--- src/rtl/lane_serializer_pkg.sv ---
// Shared definitions for the lane serializer: FSM encoding, default sizes,
// bypass index and the length clamp rule.
package lane_serializer_pkg;

   typedef enum logic {
      IDLE   = 1'b0,
      STREAM = 1'b1
   } state_t;

   localparam int DEF_ARRAY_SIZE   = 9;
   localparam int DEF_DATA_SIZE    = 16;
   localparam int DEF_DIMDATA_SIZE = 16;
   localparam int BYPASS_INDEX     = DEF_ARRAY_SIZE;

   // A zero or oversized request means "send the whole vector".
   function automatic int effective_len(input int len, input int max_len);
      return ((len == 0) || (len > max_len)) ? max_len : len;
   endfunction

endpackage

--- src/rtl/lane_serializer_lane_pick.sv ---
// Combinational lane extraction: returns lane 'index' of a packed vector,
// or zero for an index outside the vector.
module lane_pick
   import lane_serializer_pkg::*;
#(
   parameter int array_size = DEF_ARRAY_SIZE,
   parameter int data_size  = DEF_DATA_SIZE,
   parameter int index_size = DEF_DIMDATA_SIZE
) (
   input  logic [array_size*data_size-1:0] vec,
   input  logic [index_size-1:0]           index,
   output logic [data_size-1:0]            lane
);

   localparam logic [index_size-1:0] lane_count = index_size'(array_size);

   logic [array_size*data_size-1:0] shifted;

   assign shifted = (index < lane_count) ? (vec >> (data_size * index)) : '0;
   assign lane    = shifted[data_size-1:0];

endmodule

--- src/rtl/lane_serializer.sv ---
// Serializes a captured vector of lanes into single-word beats with a
// valid/ready output handshake, ascending or descending, or one bypass beat.
module lane_serializer
   import lane_serializer_pkg::*;
#(
   parameter int array_size   = DEF_ARRAY_SIZE,
   parameter int data_size    = DEF_DATA_SIZE,
   parameter int dimdata_size = DEF_DIMDATA_SIZE
) (
   input  logic                           clk,
   input  logic                           reset,
   input  logic                           in_valid,
   output logic                           in_ready,
   input  logic [array_size*data_size-1:0] in_vec,
   input  logic [dimdata_size-1:0]        in_len,
   input  logic                           in_rev,
   input  logic                           bypass_en,
   input  logic [data_size-1:0]           bypass_data,
   output logic                           out_valid,
   input  logic                           out_ready,
   output logic [data_size-1:0]           out_data,
   output logic [dimdata_size-1:0]        out_index,
   output logic                           out_last
);

   localparam logic [dimdata_size-1:0] len_max = dimdata_size'(array_size);
   localparam logic [dimdata_size-1:0] one     = dimdata_size'(1);

   state_t                          state_reg, state_next;
   logic [array_size*data_size-1:0] vec_reg, vec_next;
   logic [dimdata_size-1:0]         len_reg, len_next;
   logic                            rev_reg, rev_next;
   logic [dimdata_size-1:0]         cnt_reg, cnt_next;
   logic [data_size-1:0]            data_reg, data_next;
   logic [dimdata_size-1:0]         index_reg, index_next;
   logic                            last_reg, last_next;

   logic                            accept;
   logic                            advance;
   logic [dimdata_size-1:0]         eff_len;
   logic [dimdata_size-1:0]         beat_next;
   logic [dimdata_size-1:0]         first_lane;
   logic [dimdata_size-1:0]         next_lane;
   logic [array_size*data_size-1:0] pick_vec;
   logic [dimdata_size-1:0]         pick_idx;
   logic [data_size-1:0]            pick_lane;

   assign in_ready  = (state_reg == IDLE);
   assign out_valid = (state_reg == STREAM);
   assign out_data  = data_reg;
   assign out_index = index_reg;
   assign out_last  = last_reg;

   assign accept     = in_valid && (state_reg == IDLE);
   assign advance    = (state_reg == STREAM) && out_ready && !last_reg;
   assign eff_len    = dimdata_size'(effective_len(int'(in_len), array_size));
   assign beat_next  = cnt_reg + one;
   assign first_lane = in_rev ? (eff_len - one) : '0;
   assign next_lane  = rev_reg ? (len_reg - one - beat_next) : beat_next;

   // The first beat is taken straight from in_vec so it is ready the cycle after acceptance.
   assign pick_vec = accept ? in_vec : vec_reg;
   assign pick_idx = accept ? first_lane : next_lane;

   lane_pick #(
      .array_size (array_size),
      .data_size  (data_size),
      .index_size (dimdata_size)
   ) u_lane_pick (
      .vec   (pick_vec),
      .index (pick_idx),
      .lane  (pick_lane)
   );

   always_comb begin
      state_next = state_reg;
      vec_next   = vec_reg;
      len_next   = len_reg;
      rev_next   = rev_reg;
      cnt_next   = cnt_reg;
      data_next  = data_reg;
      index_next = index_reg;
      last_next  = last_reg;
      case (state_reg)
         IDLE: begin
            if (in_valid) begin
               state_next = STREAM;
               vec_next   = in_vec;
               len_next   = eff_len;
               rev_next   = in_rev;
               cnt_next   = '0;
               if (bypass_en) begin
                  data_next  = bypass_data;
                  index_next = len_max;
                  last_next  = 1'b1;
               end else begin
                  data_next  = pick_lane;
                  index_next = pick_idx;
                  last_next  = (eff_len == one);
               end
            end
         end
         STREAM: begin
            if (out_ready) begin
               if (last_reg) begin
                  state_next = IDLE;
                  last_next  = 1'b0;
               end else begin
                  cnt_next   = beat_next;
                  data_next  = pick_lane;
                  index_next = pick_idx;
                  last_next  = (beat_next == (len_reg - one));
               end
            end
         end
         default: state_next = IDLE;
      endcase
   end

   always_ff @(posedge clk) begin
      if (reset) begin
         state_reg <= IDLE;
         vec_reg   <= '0;
         len_reg   <= '0;
         rev_reg   <= 1'b0;
         cnt_reg   <= '0;
         data_reg  <= '0;
         index_reg <= '0;
         last_reg  <= 1'b0;
      end else begin
         state_reg <= state_next;
         vec_reg   <= vec_next;
         len_reg   <= len_next;
         rev_reg   <= rev_next;
         cnt_reg   <= cnt_next;
         data_reg  <= data_next;
         index_reg <= index_next;
         last_reg  <= last_next;
      end
   end

   logic unused_advance;
   assign unused_advance = advance;

endmodule

--- config.mk ---
export PLATFORM = asap7
export DESIGN_NAME = lane_serializer
export DESIGN_NICKNAME = d
export VERILOG_FILES = /design/src/rtl/lane_serializer_pkg.sv /design/src/rtl/lane_serializer_lane_pick.sv /design/src/rtl/lane_serializer.sv
export SDC_FILE = /design/constraint.sdc
export NUM_CORES = 1
export LEC_CHECK = 0
export BUFFER_PORTS_ARGS = -buffer_cell BUFx2_ASAP7_75t_R
export CAP_MARGIN = 40
export CORE_MARGIN = 1.2
export CORE_UTILIZATION = 62
export CORNER = BC
export CTS_CLUSTER_SIZE = 12
export DETAILED_ROUTE_END_ITERATION = 8
export PLACE_DENSITY = 0.87
export SYNTH_ARGS = -nofsm -noshare
export SYNTH_HDL_FRONTEND = slang
export SYNTH_SLANG_ARGS = --single-unit
--- constraint.sdc ---
# times in ps, capacitances in fF
create_clock -name clk -period 1050 [get_ports clk]
set_input_delay 262.5 -clock clk [delete_from_list [all_inputs] [get_ports clk]]
set_output_delay 262.5 -clock clk [all_outputs]
set_load 2 [all_outputs]
Word level (Yosys, flattened, before mapping)
Cells that the tools add are included.

Memories kept: 0. Output and inout port bits: 35. Input bits: 182. Word-level logic and storage cells: 56. RAM bits: 0. Flip-flop bits (word level): 211. ROM bits: 0. Latch bits: 0.

Bitwise logic cells: 1. Eq/ne operators: 5. Multipliers: 0. Reductions and logical operators: 6. Shift-type cells: 1. Add/subtract/negate cells: 4. Magnitude comparators: 2. Muxes and demuxes: 29. Divide/modulo/power cells: 0.

Operators by type and width (count): 16-bit 2-to-1 mux (16); 144-bit 2-to-1 mux (1); 144-bit by 20-bit >> shifter with 16-bit output (1); 16-bit one-hot mux with 2 select lines (3); 16-bit by 1-bit subtractor with 16-bit output (second input constant) (2); 16-bit by 1-bit adder with 16-bit output (second input constant) (1); 16-bit by 1-bit == test with 1-bit output (second input constant) (1); 16-bit == test (1); 16-bit by 4-bit greater-than comparator with 1-bit output (second input constant) (1); 16-bit zero test (1); 16-bit by 4-bit less-than comparator with 1-bit output (second input constant) (1); 16-bit subtractor (1); 1-bit 2-to-1 mux (7); 2-bit inequality test (second input constant) (3); 1-bit one-hot mux with 2 select lines (2); 2-bit AND reduction (2); 3-bit AND reduction (1); 1-bit logical AND (1); 1-bit logical OR (1); 1-bit NOT (1).

Logic depth before layout (Yosys ltp)
Gate-level depths: netlist of run 1.

Depth after elaboration: 11. Mapped depth: 16. Gate-level depth less buffers: 15.

Modules after synthesis
A second synthesis of run 1 with hierarchy kept.

Cells, all modules: 1411. Area total of the unflattened synthesis: 174.625 um^2.

By module, submodules not included: lane_serializer (cells an instance 1168, instances 1, seq. area each 58.028 um^2, area each 151.297 um^2); lane_pick (cells an instance 243, instances 1, seq. area each 0.000 um^2, area each 23.328 um^2).

Worst setup path after synthesis of run 1
OpenSTA, ideal clock, no wires.

Path kind: input -> register. From: input port in_len[5]. To: register data_reg[10] (netlist: out_data[10]). Setup slack: 475.0 ps. Setup time: 15.2 ps. Data required time: 1034.8 ps. Stages: 14. Arrival: 559.8 ps. Buffers on the path: 3. Cell sequence: OR4x1 OR5x1 OR3x1 BUFx2 AOI21x1 OA211x2 BUFx3 OA21x2 AND4x1 OA21x2 AND5x2 BUFx6f AND4x1 OA211x2.

Cells in the longest elaborated chain, start to end: 11. Elaborated cells on any way between the ends: 15. Classes of those cells: add/sub (1); order compare (2); shift (1); mux (9); reduce/logical (2).

RTL lines: start, declared (line lane_serializer.sv:15) `input logic [dimdata_size-1:0] in_len,`; 16-bit by 4-bit greater-than comparator with 1-bit output / 16-bit zero test (equally long branches) (line lane_serializer_pkg.sv:17) `return ((len == 0) || (len > max_len)) ? max_len : len;`; 1-bit logical OR (line lane_serializer_pkg.sv:17); 16-bit 2-to-1 mux (*) (line lane_serializer_pkg.sv:17); 16-bit by 1-bit subtractor with 16-bit output (*) (line lane_serializer.sv:58) `assign first_lane = in_rev ? (eff_len - one) : '0;`; 16-bit 2-to-1 mux (*) (line lane_serializer.sv:58); 16-bit 2-to-1 mux (*) (line lane_serializer.sv:63) `assign pick_idx = accept ? first_lane : next_lane;`; 144-bit by 20-bit >> shifter with 16-bit output / 16-bit by 4-bit less-than comparator with 1-bit output (equally long branches) (line lane_serializer_lane_pick.sv:19) `assign shifted = (index < lane_count) ? (vec >> (data_size * index)) : '0;`; 16-bit 2-to-1 mux (*) (line lane_serializer_lane_pick.sv:19); 16-bit 2-to-1 mux, on equally long branches (line lane_serializer.sv:105, lane_serializer.sv:92); 16-bit 2-to-1 mux, on equally long branches (line lane_serializer.sv:104, lane_serializer.sv:86); 16-bit one-hot mux with 2 select lines (*) (line lane_serializer.sv:84) `case (state_reg)`; end signal, assigned (line lane_serializer.sv:136) `data_reg <= data_next;`; end, declared (line lane_serializer.sv:34) `logic [data_size-1:0] data_reg, data_next;`.

Mark *: on every way between the ends. The rest lies on a longest branch, timed or not. The select of a mux whose other input is x is not followed. A chain may end at the register's enable or synchronous reset.

Final worst setup path of run 1
From: input port in_valid. To: register data_reg[4] (netlist: out_data[4]).

Cells in the longest elaborated chain, start to end: 7. Elaborated cells on any way between the ends: 13. Classes of those cells: order compare (1); eq/ne (1); shift (1); mux (8); reduce/logical (2).

RTL lines: start, declared (line lane_serializer.sv:12) `input logic in_valid,`; 1-bit logical AND (line lane_serializer.sv:54) `assign accept = in_valid && (state_reg == IDLE);`; 144-bit 2-to-1 mux / 16-bit 2-to-1 mux (equally long branches) (line lane_serializer.sv:62, lane_serializer.sv:63); 144-bit by 20-bit >> shifter with 16-bit output / 16-bit by 4-bit less-than comparator with 1-bit output (equally long branches) (line lane_serializer_lane_pick.sv:19); 16-bit 2-to-1 mux (line lane_serializer_lane_pick.sv:19); 16-bit 2-to-1 mux, on equally long branches (line lane_serializer.sv:105, lane_serializer.sv:92); 16-bit 2-to-1 mux, on equally long branches (line lane_serializer.sv:104, lane_serializer.sv:86); 16-bit one-hot mux with 2 select lines (line lane_serializer.sv:84).

Parallel ways exist; a longest one is shown, timed or not. The select of a mux whose other input is x is not followed.

==> impl_metrics.csv, run 1 <==
group,metric,value,unit
clocking,htreeDepth,4,
critical_path,critical_path_class,"in -> reg",
cells_and_area,mostFrequentLayoutCells,"217 x BUFx2, 199 x DFFHQNx1, 186 x OA211x2",
clocking,post_cts_resized,0,
floorplanning,coreArea,273,sq um
drt,wl_m4,645,um
floorplanning,io_pins,217,
pwr,leakagePower,122,nW
critical_path,crit_buf_inv,5,
critical_path,path_delay_family,"buffers and inverters",
pwr,p_per_area,4210,nW/um^2
clocking,clkTransAtPathRegs,14,ps
timing,max_slew_margin,30.3,%
cells_and_area,drive_above_1_share,43.3,%
placed_design,gp_congestion,0.581,
drt,first_pass_iters,5,
critical_path,crit_chain,"BUFx2 > NAND2x2 > BUFx6f > BUFx16f > BUFx6f > BUFx16f > NOR2x1 > AO21x1 > NOR2x1 > OR3x1 > OA21x2 > AO32x1 > AND3x1 > AND4x1 > OA211x2",
floorplanning,start_util,63.1,%
drt,wl_m2,1.44,mm
hold_path,min_path_type,"reg -> reg",
timing,setup_viol,0,
clocking,cts_buffers,17,
clocking,clk_latency,67,ps
clocking,cts_hold_buf,0,
logic_synthesis,ys_top_cells_by_area,"DFFHQNx1 34%, OA211x2 13%, NAND2x1 6.2%",
critical_path,cpPeakStageDelay,58,ps
drt,drt_iter0_drc,413,
clocking,cts_tree,"built",
critical_path,timing.rr.end,"out_data[4]$_SDFFE_PP0P_",
timing,hold_violations,0,
floorplanning,die_area,364,sq um
timing,rsz0062_at_grt,"false",
critical_path,worstPathRequired,1101,ps
critical_path,rr_worst_depth,14,
critical_path,reg2reg_slack,502,ps
floorplanning,die_h,19.1,um
drt,ant_nets,0,
timing,min_period_over_period,66.0,%
critical_path,crit_arrival,745,ps
timing,clock_skew,5.58,ps
grt,grt_max_degree,119,
critical_path,startpoint_type,"primary input",
critical_path,worst-path-max-fanout,101,
pwr,peakVddDrop,0.00188,V
clocking,cts-root-buf,"BUFx4",
outcome,status,"completed",
logic_synthesis,ys_seq_area_share,33.7,%
drt,route.detailed.drc,0,
critical_path,rr_startpoint,"out_valid$_SDFF_PP0_",
floorplanning,die_w,19.1,um
grt,grt-ovfl-total,0,
logic_synthesis,ys_ff_latch,199,
grt,grt_pass1_wl,6.33,mm
clocking,cts_setup_buffers,0,
drt,vias,13600,
logic_synthesis,postSynthAreaPerCell,0.125,sq um
floorplanning,rows,61,
hold_path,hold_depth,2,
grt,grt_pass1_vias,11900,
cells_and_area,nets,1691,
timing,tightest_slew,223,ps
logic_synthesis,netlist.area_leader.share,33.7,%
timing,drv_slew,0,
critical_path,cp_slowest_cell,"NAND2x2",
timing,period_minus_slack,693,ps
drt,wl_per_cell,2.54,um
placed_design,portBuffers,216,
drt,wl_m3,1.94,mm
cells_and_area,largest_reg_flops,144,
drt,viasPerCell,8.30,
timing,tns,0,ps
cells_and_area,synthToLayoutAreaGrowth,11.2,%
clocking,cts_sinks,199,
logic_synthesis,yosysUniqueCellTypes,44,
cells_and_area,final_common_cell,"BUFx2",
cells_and_area,antennaDiodeCount,0,
cells_and_area,fin_util,70.2,%
critical_path,endpoint_kind,"register",
grt,track_usage,13.5,%
job,cap_violations,0,
drt,routed_wl,4.18,mm
hold_path,worst_hold_path.endpoint,"vec_reg[94]$_SDFFE_PP0P_",
clocking,clockBufferDepth,2,
placed_design,hpwl,3.06,mm
logic_synthesis,syn_inst,1382,
logic_synthesis,yosysTopAreaCell,"DFFHQNx1",
logic_synthesis,yosysWarnings,1,
logic_synthesis,synth_nets,1566,
logic_synthesis,syn_area,172,sq um
hold_path,hp-start,"vec_reg[94]$_SDFFE_PP0P_",
timing,fmax,1.44,GHz
-- logic make-up (layout without fill, tap and decap cells) --
group / after synthesis / in the layout / share of synthesized area (%)
simple gates: 493 / 493 / 26.2
buf+inv: 203 / 341 / 7.52
xor+xnor: 40 / 40 / 3.75
compound gates: 442 / 442 / 28.3
fa+ha+maj: 5 / 5 / 0.466
flops: 199 / 199 / 33.7
-- routing by layer --
metal  up-vias  track usage, %  share of wire, %
M7           -               0                 0
M6           0               0             0.096
M5           5            3.55               3.5
M4         141            5.42                15
M3        1110            25.1                46
M2        7242            32.4                35
M1        5138               -                 -
-- area by class of cell --
class	count	area [sq um]
repair buffers	228	18.2
well taps	122	3.56
multi-input cells	980	101
clock buffers	21	4.75
flip-flops and latches	199	58.0
fillers	1337	81.4
clock inverters	11	2.20
inverters	81	3.56
-- synthesized netlist by cell type --
master / number
AO21x1: 116
BUFx4f: 2
OA22x2: 5
FAx1: 2
INVx1: 81
AO22x1: 2
AND3x1: 30
OAI21x1: 7
AO211x2: 4
OA21x2: 67
AND5x1: 7
XNOR2x2: 25
OA221x2: 1
AOI21x1: 12
XOR2x2: 12
AO221x1: 5
MAJx2: 3
DFFHQNx1: 199
AO31x2: 1
BUFx3: 9
NAND2x1: 123
OR4x2: 1
NAND3x1: 5
BUFx6f: 4
OA31x2: 2
AO32x1: 22
NAND2x2: 1
OAI22x1: 10
NOR3x1: 5
XNOR2x1: 3
BUFx2: 107
AND4x1: 24
OR3x2: 2
AND3x2: 1
AND2x2: 66
AOI211x1: 2
OA211x2: 186
OR3x1: 80
NOR3x2: 1
OR5x1: 2
OR2x2: 17
AND5x2: 1
OR4x1: 13
NOR2x1: 114
-- per-stage QoR --
stage               setup WS (ps)  instances  cell area (sq um)  hold WS, ps  power, mW
global placement              348       1604                183         43.7      0.544
CTS                           427       1640                191         44.8      0.804
floorplan                     475       1382                172         42.9      0.509
finish                        357       1642                192         45.0      0.808
global route                  377       1642                192         46.3      0.823
detailed placement            359       1608                184         44.1      0.547
-- tightest hold or removal path, stage by stage, from the launching register on --
cell and delay [ps]:
DFFHQNx1 37, NAND2x1 8, AND3x1 12
-- worst max path at each step --
stage	startpoint	endpoint	slack, ps	cells after the start
after floorplan	in_len[5]	out_data[10]$_SDFFE_PP0P_	475	14
after global placement	in_valid	out_data[5]$_SDFFE_PP0P_	348	12
after detailed placement	in_valid	out_data[14]$_SDFFE_PP0P_	359	13
after CTS	in_valid	out_data[14]$_SDFFE_PP0P_	427	13
after global routing	in_valid	out_data[4]$_SDFFE_PP0P_	377	15
final	in_valid	out_data[4]$_SDFFE_PP0P_	357	15
-- power by group --
group	leakage [nW]	switching (mW)	total [mW]	internal, mW
registers	32.2	0.00980	0.323	0.313
clock network	5.81	0.126	0.265	0.140
logic	84.0	0.107	0.219	0.113
Power figures use the tool's default switching activity.
==> run 2: changes to the inputs <==
Settings changed: ABC_AREA set to 1, CORE_UTILIZATION 62 to 58, PLACE_DENSITY 0.87 to 0.82.
Clock period 1050 ps to 670 ps, I/O delays scaled along.
==> impl_metrics.csv, run 2 <==
group,metric,value,unit
placed_design,placedCellCount,1774,
grt,grt_busiest_layer,"M2",
pwr,power.total,1.40,mW
grt,track_usage,12.5,%
grt,grt_max_degree,79,
placed_design,portBuffers,216,
critical_path,worst-path-max-fanout,71,
logic_synthesis,netlist.area_leader.share,32.1,%
grt,grtUsagem3,23.5,%
drt,ant_nets,0,
timing,clock_skew,6.74,ps
clocking,cts-root-buf,"BUFx4",
clocking,clkTransAtPathRegs,15,ps
pwr,p_per_area,6930,nW/um^2
floorplanning,start_util,59.5,%
cells_and_area,stdcell_area,201,sq um
outcome,status,"completed",
logic_synthesis,yosysTopAreaCell,"DFFHQNx1",
clocking,cts_buffers,17,
floorplanning,io_pins,217,
hold_path,min_path_type,"reg -> reg",
cells_and_area,n_fill_cell,1616,
drt,route.detailed.drc,0,
hold_path,hold_depth,2,
clocking,htreeDepth,4,
floorplanning,rows,64,
logic_synthesis,synth_top_cells_by_count,"322 x NOR2x1, 233 x AO21x1, 199 x DFFHQNx1",
logic_synthesis,yosysWarnings,1,
logic_synthesis,postSynthAreaPerCell,0.119,sq um
cells_and_area,antennaDiodeCount,0,
clocking,post_cts_resized,0,
clocking,cts_hold_buf,0,
critical_path,startpoint_type,"primary input",
cells_and_area,nets,1850,
grt,grt_util_m2,29.9,%
timing,setup_viol,0,
critical_path,reg2reg_slack,220,ps
pwr,leakagePower,121,nW
drt,first_pass_iters,4,
pwr,peakVddDrop,0.00277,V
clocking,cts_tree,"built",
grt,grt_pass1_vias,12200,
timing,rsz0062_at_grt,"false",
floorplanning,die_w,20.0,um
cells_and_area,final_common_cell,"NOR2x1",
timing,drv_slew,0,
critical_path,rr_worst_depth,17,
drt,wl_m3,1.94,mm
timing,period_minus_slack,484,ps
clocking,clk_latency,68,ps
critical_path,crit_arrival,535,ps
cells_and_area,fin_util,66.4,%
critical_path,endpoint_kind,"register",
logic_synthesis,syn_area,181,sq um
timing,fmax,2.07,GHz
drt,wl_per_cell,2.32,um
logic_synthesis,ys_ff_latch,199,
grt,grt_pass1_wl,6.46,mm
logic_synthesis,synthArstFlopShare,0,%
placed_design,gp_congestion,0.594,
grt,use_m4,4.04,%
cells_and_area,layout.cells.non_filler,1807,
timing,max_slew_margin,42.6,%
clocking,cts_setup_buffers,0,
logic_synthesis,synth_most_common_cell,"NOR2x1",
logic_synthesis,ys_seq_area_share,32.1,%
drt,routed_wl,4.19,mm
job,cap_violations,0,
critical_path,worstPathRequired,721,ps
grt,grt-ovfl-total,0,
timing,tightest_slew,184,ps
placed_design,postPlaceCellArea,194,sq um
drt,viasPerCell,7.46,
floorplanning,die_area,402,sq um
drt,wl_m2,1.56,mm
timing,hold_violations,0,
logic_synthesis,ys_top_cells_by_area,"DFFHQNx1 32%, NOR2x1 16%, AO21x1 11%",
critical_path,critical_path_class,"in -> reg",
floorplanning,die_h,20.0,um
timing,tns,0,ps
clocking,cts_sinks,199,
drt,vias,13500,
cells_and_area,drive_above_1_share,29.2,%
placed_design,hpwl,3.19,mm
timing,min_period_over_period,72.2,%
clocking,clockBufferDepth,2,
floorplanning,coreArea,303,sq um
logic_synthesis,yosysUniqueCellTypes,38,
drt,wl_m4,537,um
cells_and_area,synthToLayoutAreaGrowth,11.6,%
cells_and_area,mostFrequentLayoutCells,"320 x NOR2x1, 233 x AO21x1, 216 x BUFx2",
logic_synthesis,synthFlopType,"DFFHQNx1",
cells_and_area,largest_reg_flops,144,
logic_synthesis,syn_inst,1514,
logic_synthesis,synth_nets,1698,
drt,drt_iter0_drc,304,
[run 2: worst paths after layout]
kind | startpoint | to
worst max-delay path | in_valid | out_data[4]$_SDFFE_PP0P_
worst min-delay path | vec_reg[76]$_SDFFE_PP0P_ | vec_reg[76]$_SDFFE_PP0P_
worst min register to register | vec_reg[76]$_SDFFE_PP0P_ | vec_reg[76]$_SDFFE_PP0P_
worst max register to register | len_reg[0]$_SDFFE_PP0P_ | out_data[10]$_SDFFE_PP0P_
[run 2: layout make-up]
class / instances / area, sq um / area share (%)
timing repair buffer: 235 / 18.9 / 9.37
sequential: 199 / 58.0 / 28.8
clock inverter: 12 / 2.70 / 1.34
clock buffer: 20 / 4.11 / 2.04
multi-input combinational: 1105 / 109 / 54.2
tap: 128 / 3.73 / 1.85
inverter: 108 / 4.87 / 2.42
[run 2: logic make-up (layout without fill, tap and decap cells)]
| logic type | after synthesis | after routing | synth area share, % |
|---|---|---|---|
| AND/OR/NAND/NOR | 599 | 599 | 31.1 |
| AO/OA/AOI/OAI | 483 | 483 | 27.2 |
| buffers and inverters | 210 | 375 | 7.53 |
| flip-flops | 199 | 199 | 32.1 |
| XOR/XNOR | 21 | 21 | 1.88 |
| adder cells (fa/ha/maj) | 2 | 2 | 0.226 |
[run 2: critical path: stages]
cell and delay (ps):
BUFx2 12, AND2x4 34, NOR2x1 43, AO22x1 31
INVx1 9, OAI21x1 35, BUFx6f 42, NOR2x1 17
AO21x1 18, OA21x2 19, OA21x2 16, OAI21x1 8
AOI21x1 13, NAND3x1 11, AOI21x1 11
[run 2: metal layers]
layer	vias to the layer above	share of wire, %
M1	5262	-
M2	7147	37
M3	924	46
M4	148	13
M5	0	3.7
M6	0	0
M7	-	0
[run 2: metrics by stage]
step	hold WS, ps	setup slack [ps]
2_1_floorplan	40.5	223
3_3_place_gp	43.4	120
3_5_place_dp	43.3	111
4_1_cts	44.0	181
5_1_grt	45.9	188
6_report	45.0	186
[run 2: power by group]
group | internal [mW] | switching (mW)
registers | 0.493 | 0.0168
logic | 0.201 | 0.297
clock network | 0.191 | 0.198
==> run 3: changes to the inputs <==
Settings changed: ABC_AREA 1 to 0, PLACE_DENSITY 0.82 to 0.83.
Clock period 670 ps to 506 ps, I/O delays scaled along.
==> impl_metrics.csv, run 3 (synthesis results as in run 1) <==
group,metric,value,unit
drt,drt_iter0_drc,458,
cells_and_area,stdcell_area,191,sq um
drt,first_pass_iters,4,
floorplanning,die_area,385,sq um
pwr,leakagePower,121,nW
placed_design,postPlaceCellArea,184,sq um
drt,wl_per_cell,2.58,um
hold_path,min_path_type,"reg -> reg",
drt,vias,13800,
drt,viasPerCell,8.36,
cells_and_area,fin_util,65.5,%
drt,route.detailed.drc,0,
clocking,cts_setup_buffers,0,
timing,fmax,2.20,GHz
critical_path,worstPathRequired,568,ps
critical_path,cpPeakStageDelay,71,ps
clocking,cts_sinks,199,
critical_path,crit_chain,"XOR2x2 > FAx1 > OR2x2 > OA211x2 > NOR2x1 > BUFx6f > OA211x2 > OR3x1 > OA21x2 > AO32x1 > AND3x1 > AND4x1 > OA211x2",
timing,setup_viol,0,
critical_path,worst-path-max-fanout,78,
pwr,peakVddDrop,0.00318,V
cells_and_area,synthToLayoutAreaGrowth,11.0,%
grt,grt-ovfl-total,0,
critical_path,critical_path_class,"reg -> reg",
timing,min_period_over_period,90.0,%
timing,clock_skew,5.34,ps
cells_and_area,n_fill_cell,1523,
timing,tightest_slew,214,ps
drt,ant_nets,0,
cells_and_area,nets,1698,
floorplanning,coreArea,292,sq um
outcome,status,"completed",
grt,track_usage,13.0,%
cells_and_area,mostFrequentLayoutCells,"216 x BUFx2, 199 x DFFHQNx1, 186 x OA211x2",
timing,hold_violations,0,
clocking,clkTransAtPathRegs,15,ps
floorplanning,start_util,59.0,%
clocking,clockBufferDepth,2,
grt,grt_pass1_wl,6.43,mm
floorplanning,die_w,19.6,um
clocking,post_cts_resized,0,
timing,max_slew_margin,33.0,%
floorplanning,die_h,19.6,um
pwr,p_per_area,8420,nW/um^2
placed_design,portBuffers,216,
clocking,cts_buffers,17,
cells_and_area,layout.cells.non_filler,1652,
timing,period_minus_slack,456,ps
critical_path,path_common_cell,"OA211x2",
cells_and_area,drive_above_1_share,43.5,%
clocking,cts_hold_buf,0,
cells_and_area,antennaDiodeCount,0,
clocking,htreeDepth,4,
timing,rsz0062_at_grt,"false",
cells_and_area,final_common_cell,"BUFx2",
pwr,power.total,1.61,mW
placed_design,placedCellCount,1619,
job,cap_violations,0,
placed_design,gp_congestion,0.596,
critical_path,crit_arrival,518,ps
grt,grt_max_degree,125,
clocking,cts-root-buf,"BUFx4",
critical_path,cp_slowest_cell,"OA211x2",
cells_and_area,largest_reg_flops,144,
floorplanning,io_pins,217,
timing,drv_slew,0,
critical_path,endpoint_kind,"register",
floorplanning,rows,63,
placed_design,hpwl,3.16,mm
drt,routed_wl,4.25,mm
timing,tns,0,ps
grt,grt_pass1_vias,12000,
critical_path,startpoint_type,"register",
clocking,cts_tree,"built",
clocking,clk_latency,66,ps
## run 3: cell count changes in the layout (fill, tap and decap cells not counted), sizes merged, moves of 45 or more
cell,change
OR3,+82
AOI21,-92
OAI21,-53
AO21,-117
OA211,+183
NOR2,-216
AND2,-45
## run 3: report_power, final
part / total, mW / switching, mW / internal (mW)
Combinational: 0.454 / 0.221 / 0.233
Sequential: 0.670 / 0.0204 / 0.649
Clock: 0.485 / 0.260 / 0.225
Total: 1.61 / 0.502 / 1.11
## run 3: worst paths after layout
| kind | slack (ps) | to | from | depth (start not counted) |
|---|---|---|---|---|
| max | 50 | out_data[9]$_SDFFE_PP0P_ | cnt_reg[0]$_SDFFE_PP0P_ | 13 |
| min | 45 | vec_reg[109]$_SDFFE_PP0P_ | vec_reg[109]$_SDFFE_PP0P_ | 2 |
| max reg2reg | 50 | out_data[9]$_SDFFE_PP0P_ | cnt_reg[0]$_SDFFE_PP0P_ | 13 |
| min reg2reg | 45 | vec_reg[109]$_SDFFE_PP0P_ | vec_reg[109]$_SDFFE_PP0P_ | 2 |
## run 3: cell type report
type,instances,area [sq um],area share [%]
Multi-Input combinational cell,980,101,53.0
Sequential cell,199,58.0,30.4
Timing Repair Buffer,235,18.4,9.62
Tap cell,126,3.67,1.92
Clock buffer,18,3.60,1.88
Inverter,81,3.56,1.86
Clock inverter,13,2.58,1.35
## run 3: worst max-delay path, delay by kind of cell (launching register included)
| kind | cells | cell delay, ps |
|---|---|---|
| xor gates and xnor gates | 1 | 39 |
| adders and majority gates | 1 | 31 |
| AOI/OAI and AO/OA | 5 | 151 |
| and+or+nand+nor | 5 | 79 |
| buffers and inverters | 1 | 18 |
| DFF | 1 | 67 |
## run 3: metrics by stage
stage	setup WS (ps)	hold WS (ps)
floorplan	67.0	42.9
global placement	36.7	43.7
detailed placement	28.5	44.1
CTS	78.8	44.5
global route	51.5	45.8
finish	50.5	44.7
## run 3: per-layer routing
metal  wire (um)  GRT usage, %  up-vias
M1             -             -     5151
M2          1560          32.6     7356
M3          1880          23.3     1172
M4           682          4.80      135
M5           137          3.01        0
M6             0             0        0
M7             0             0        -
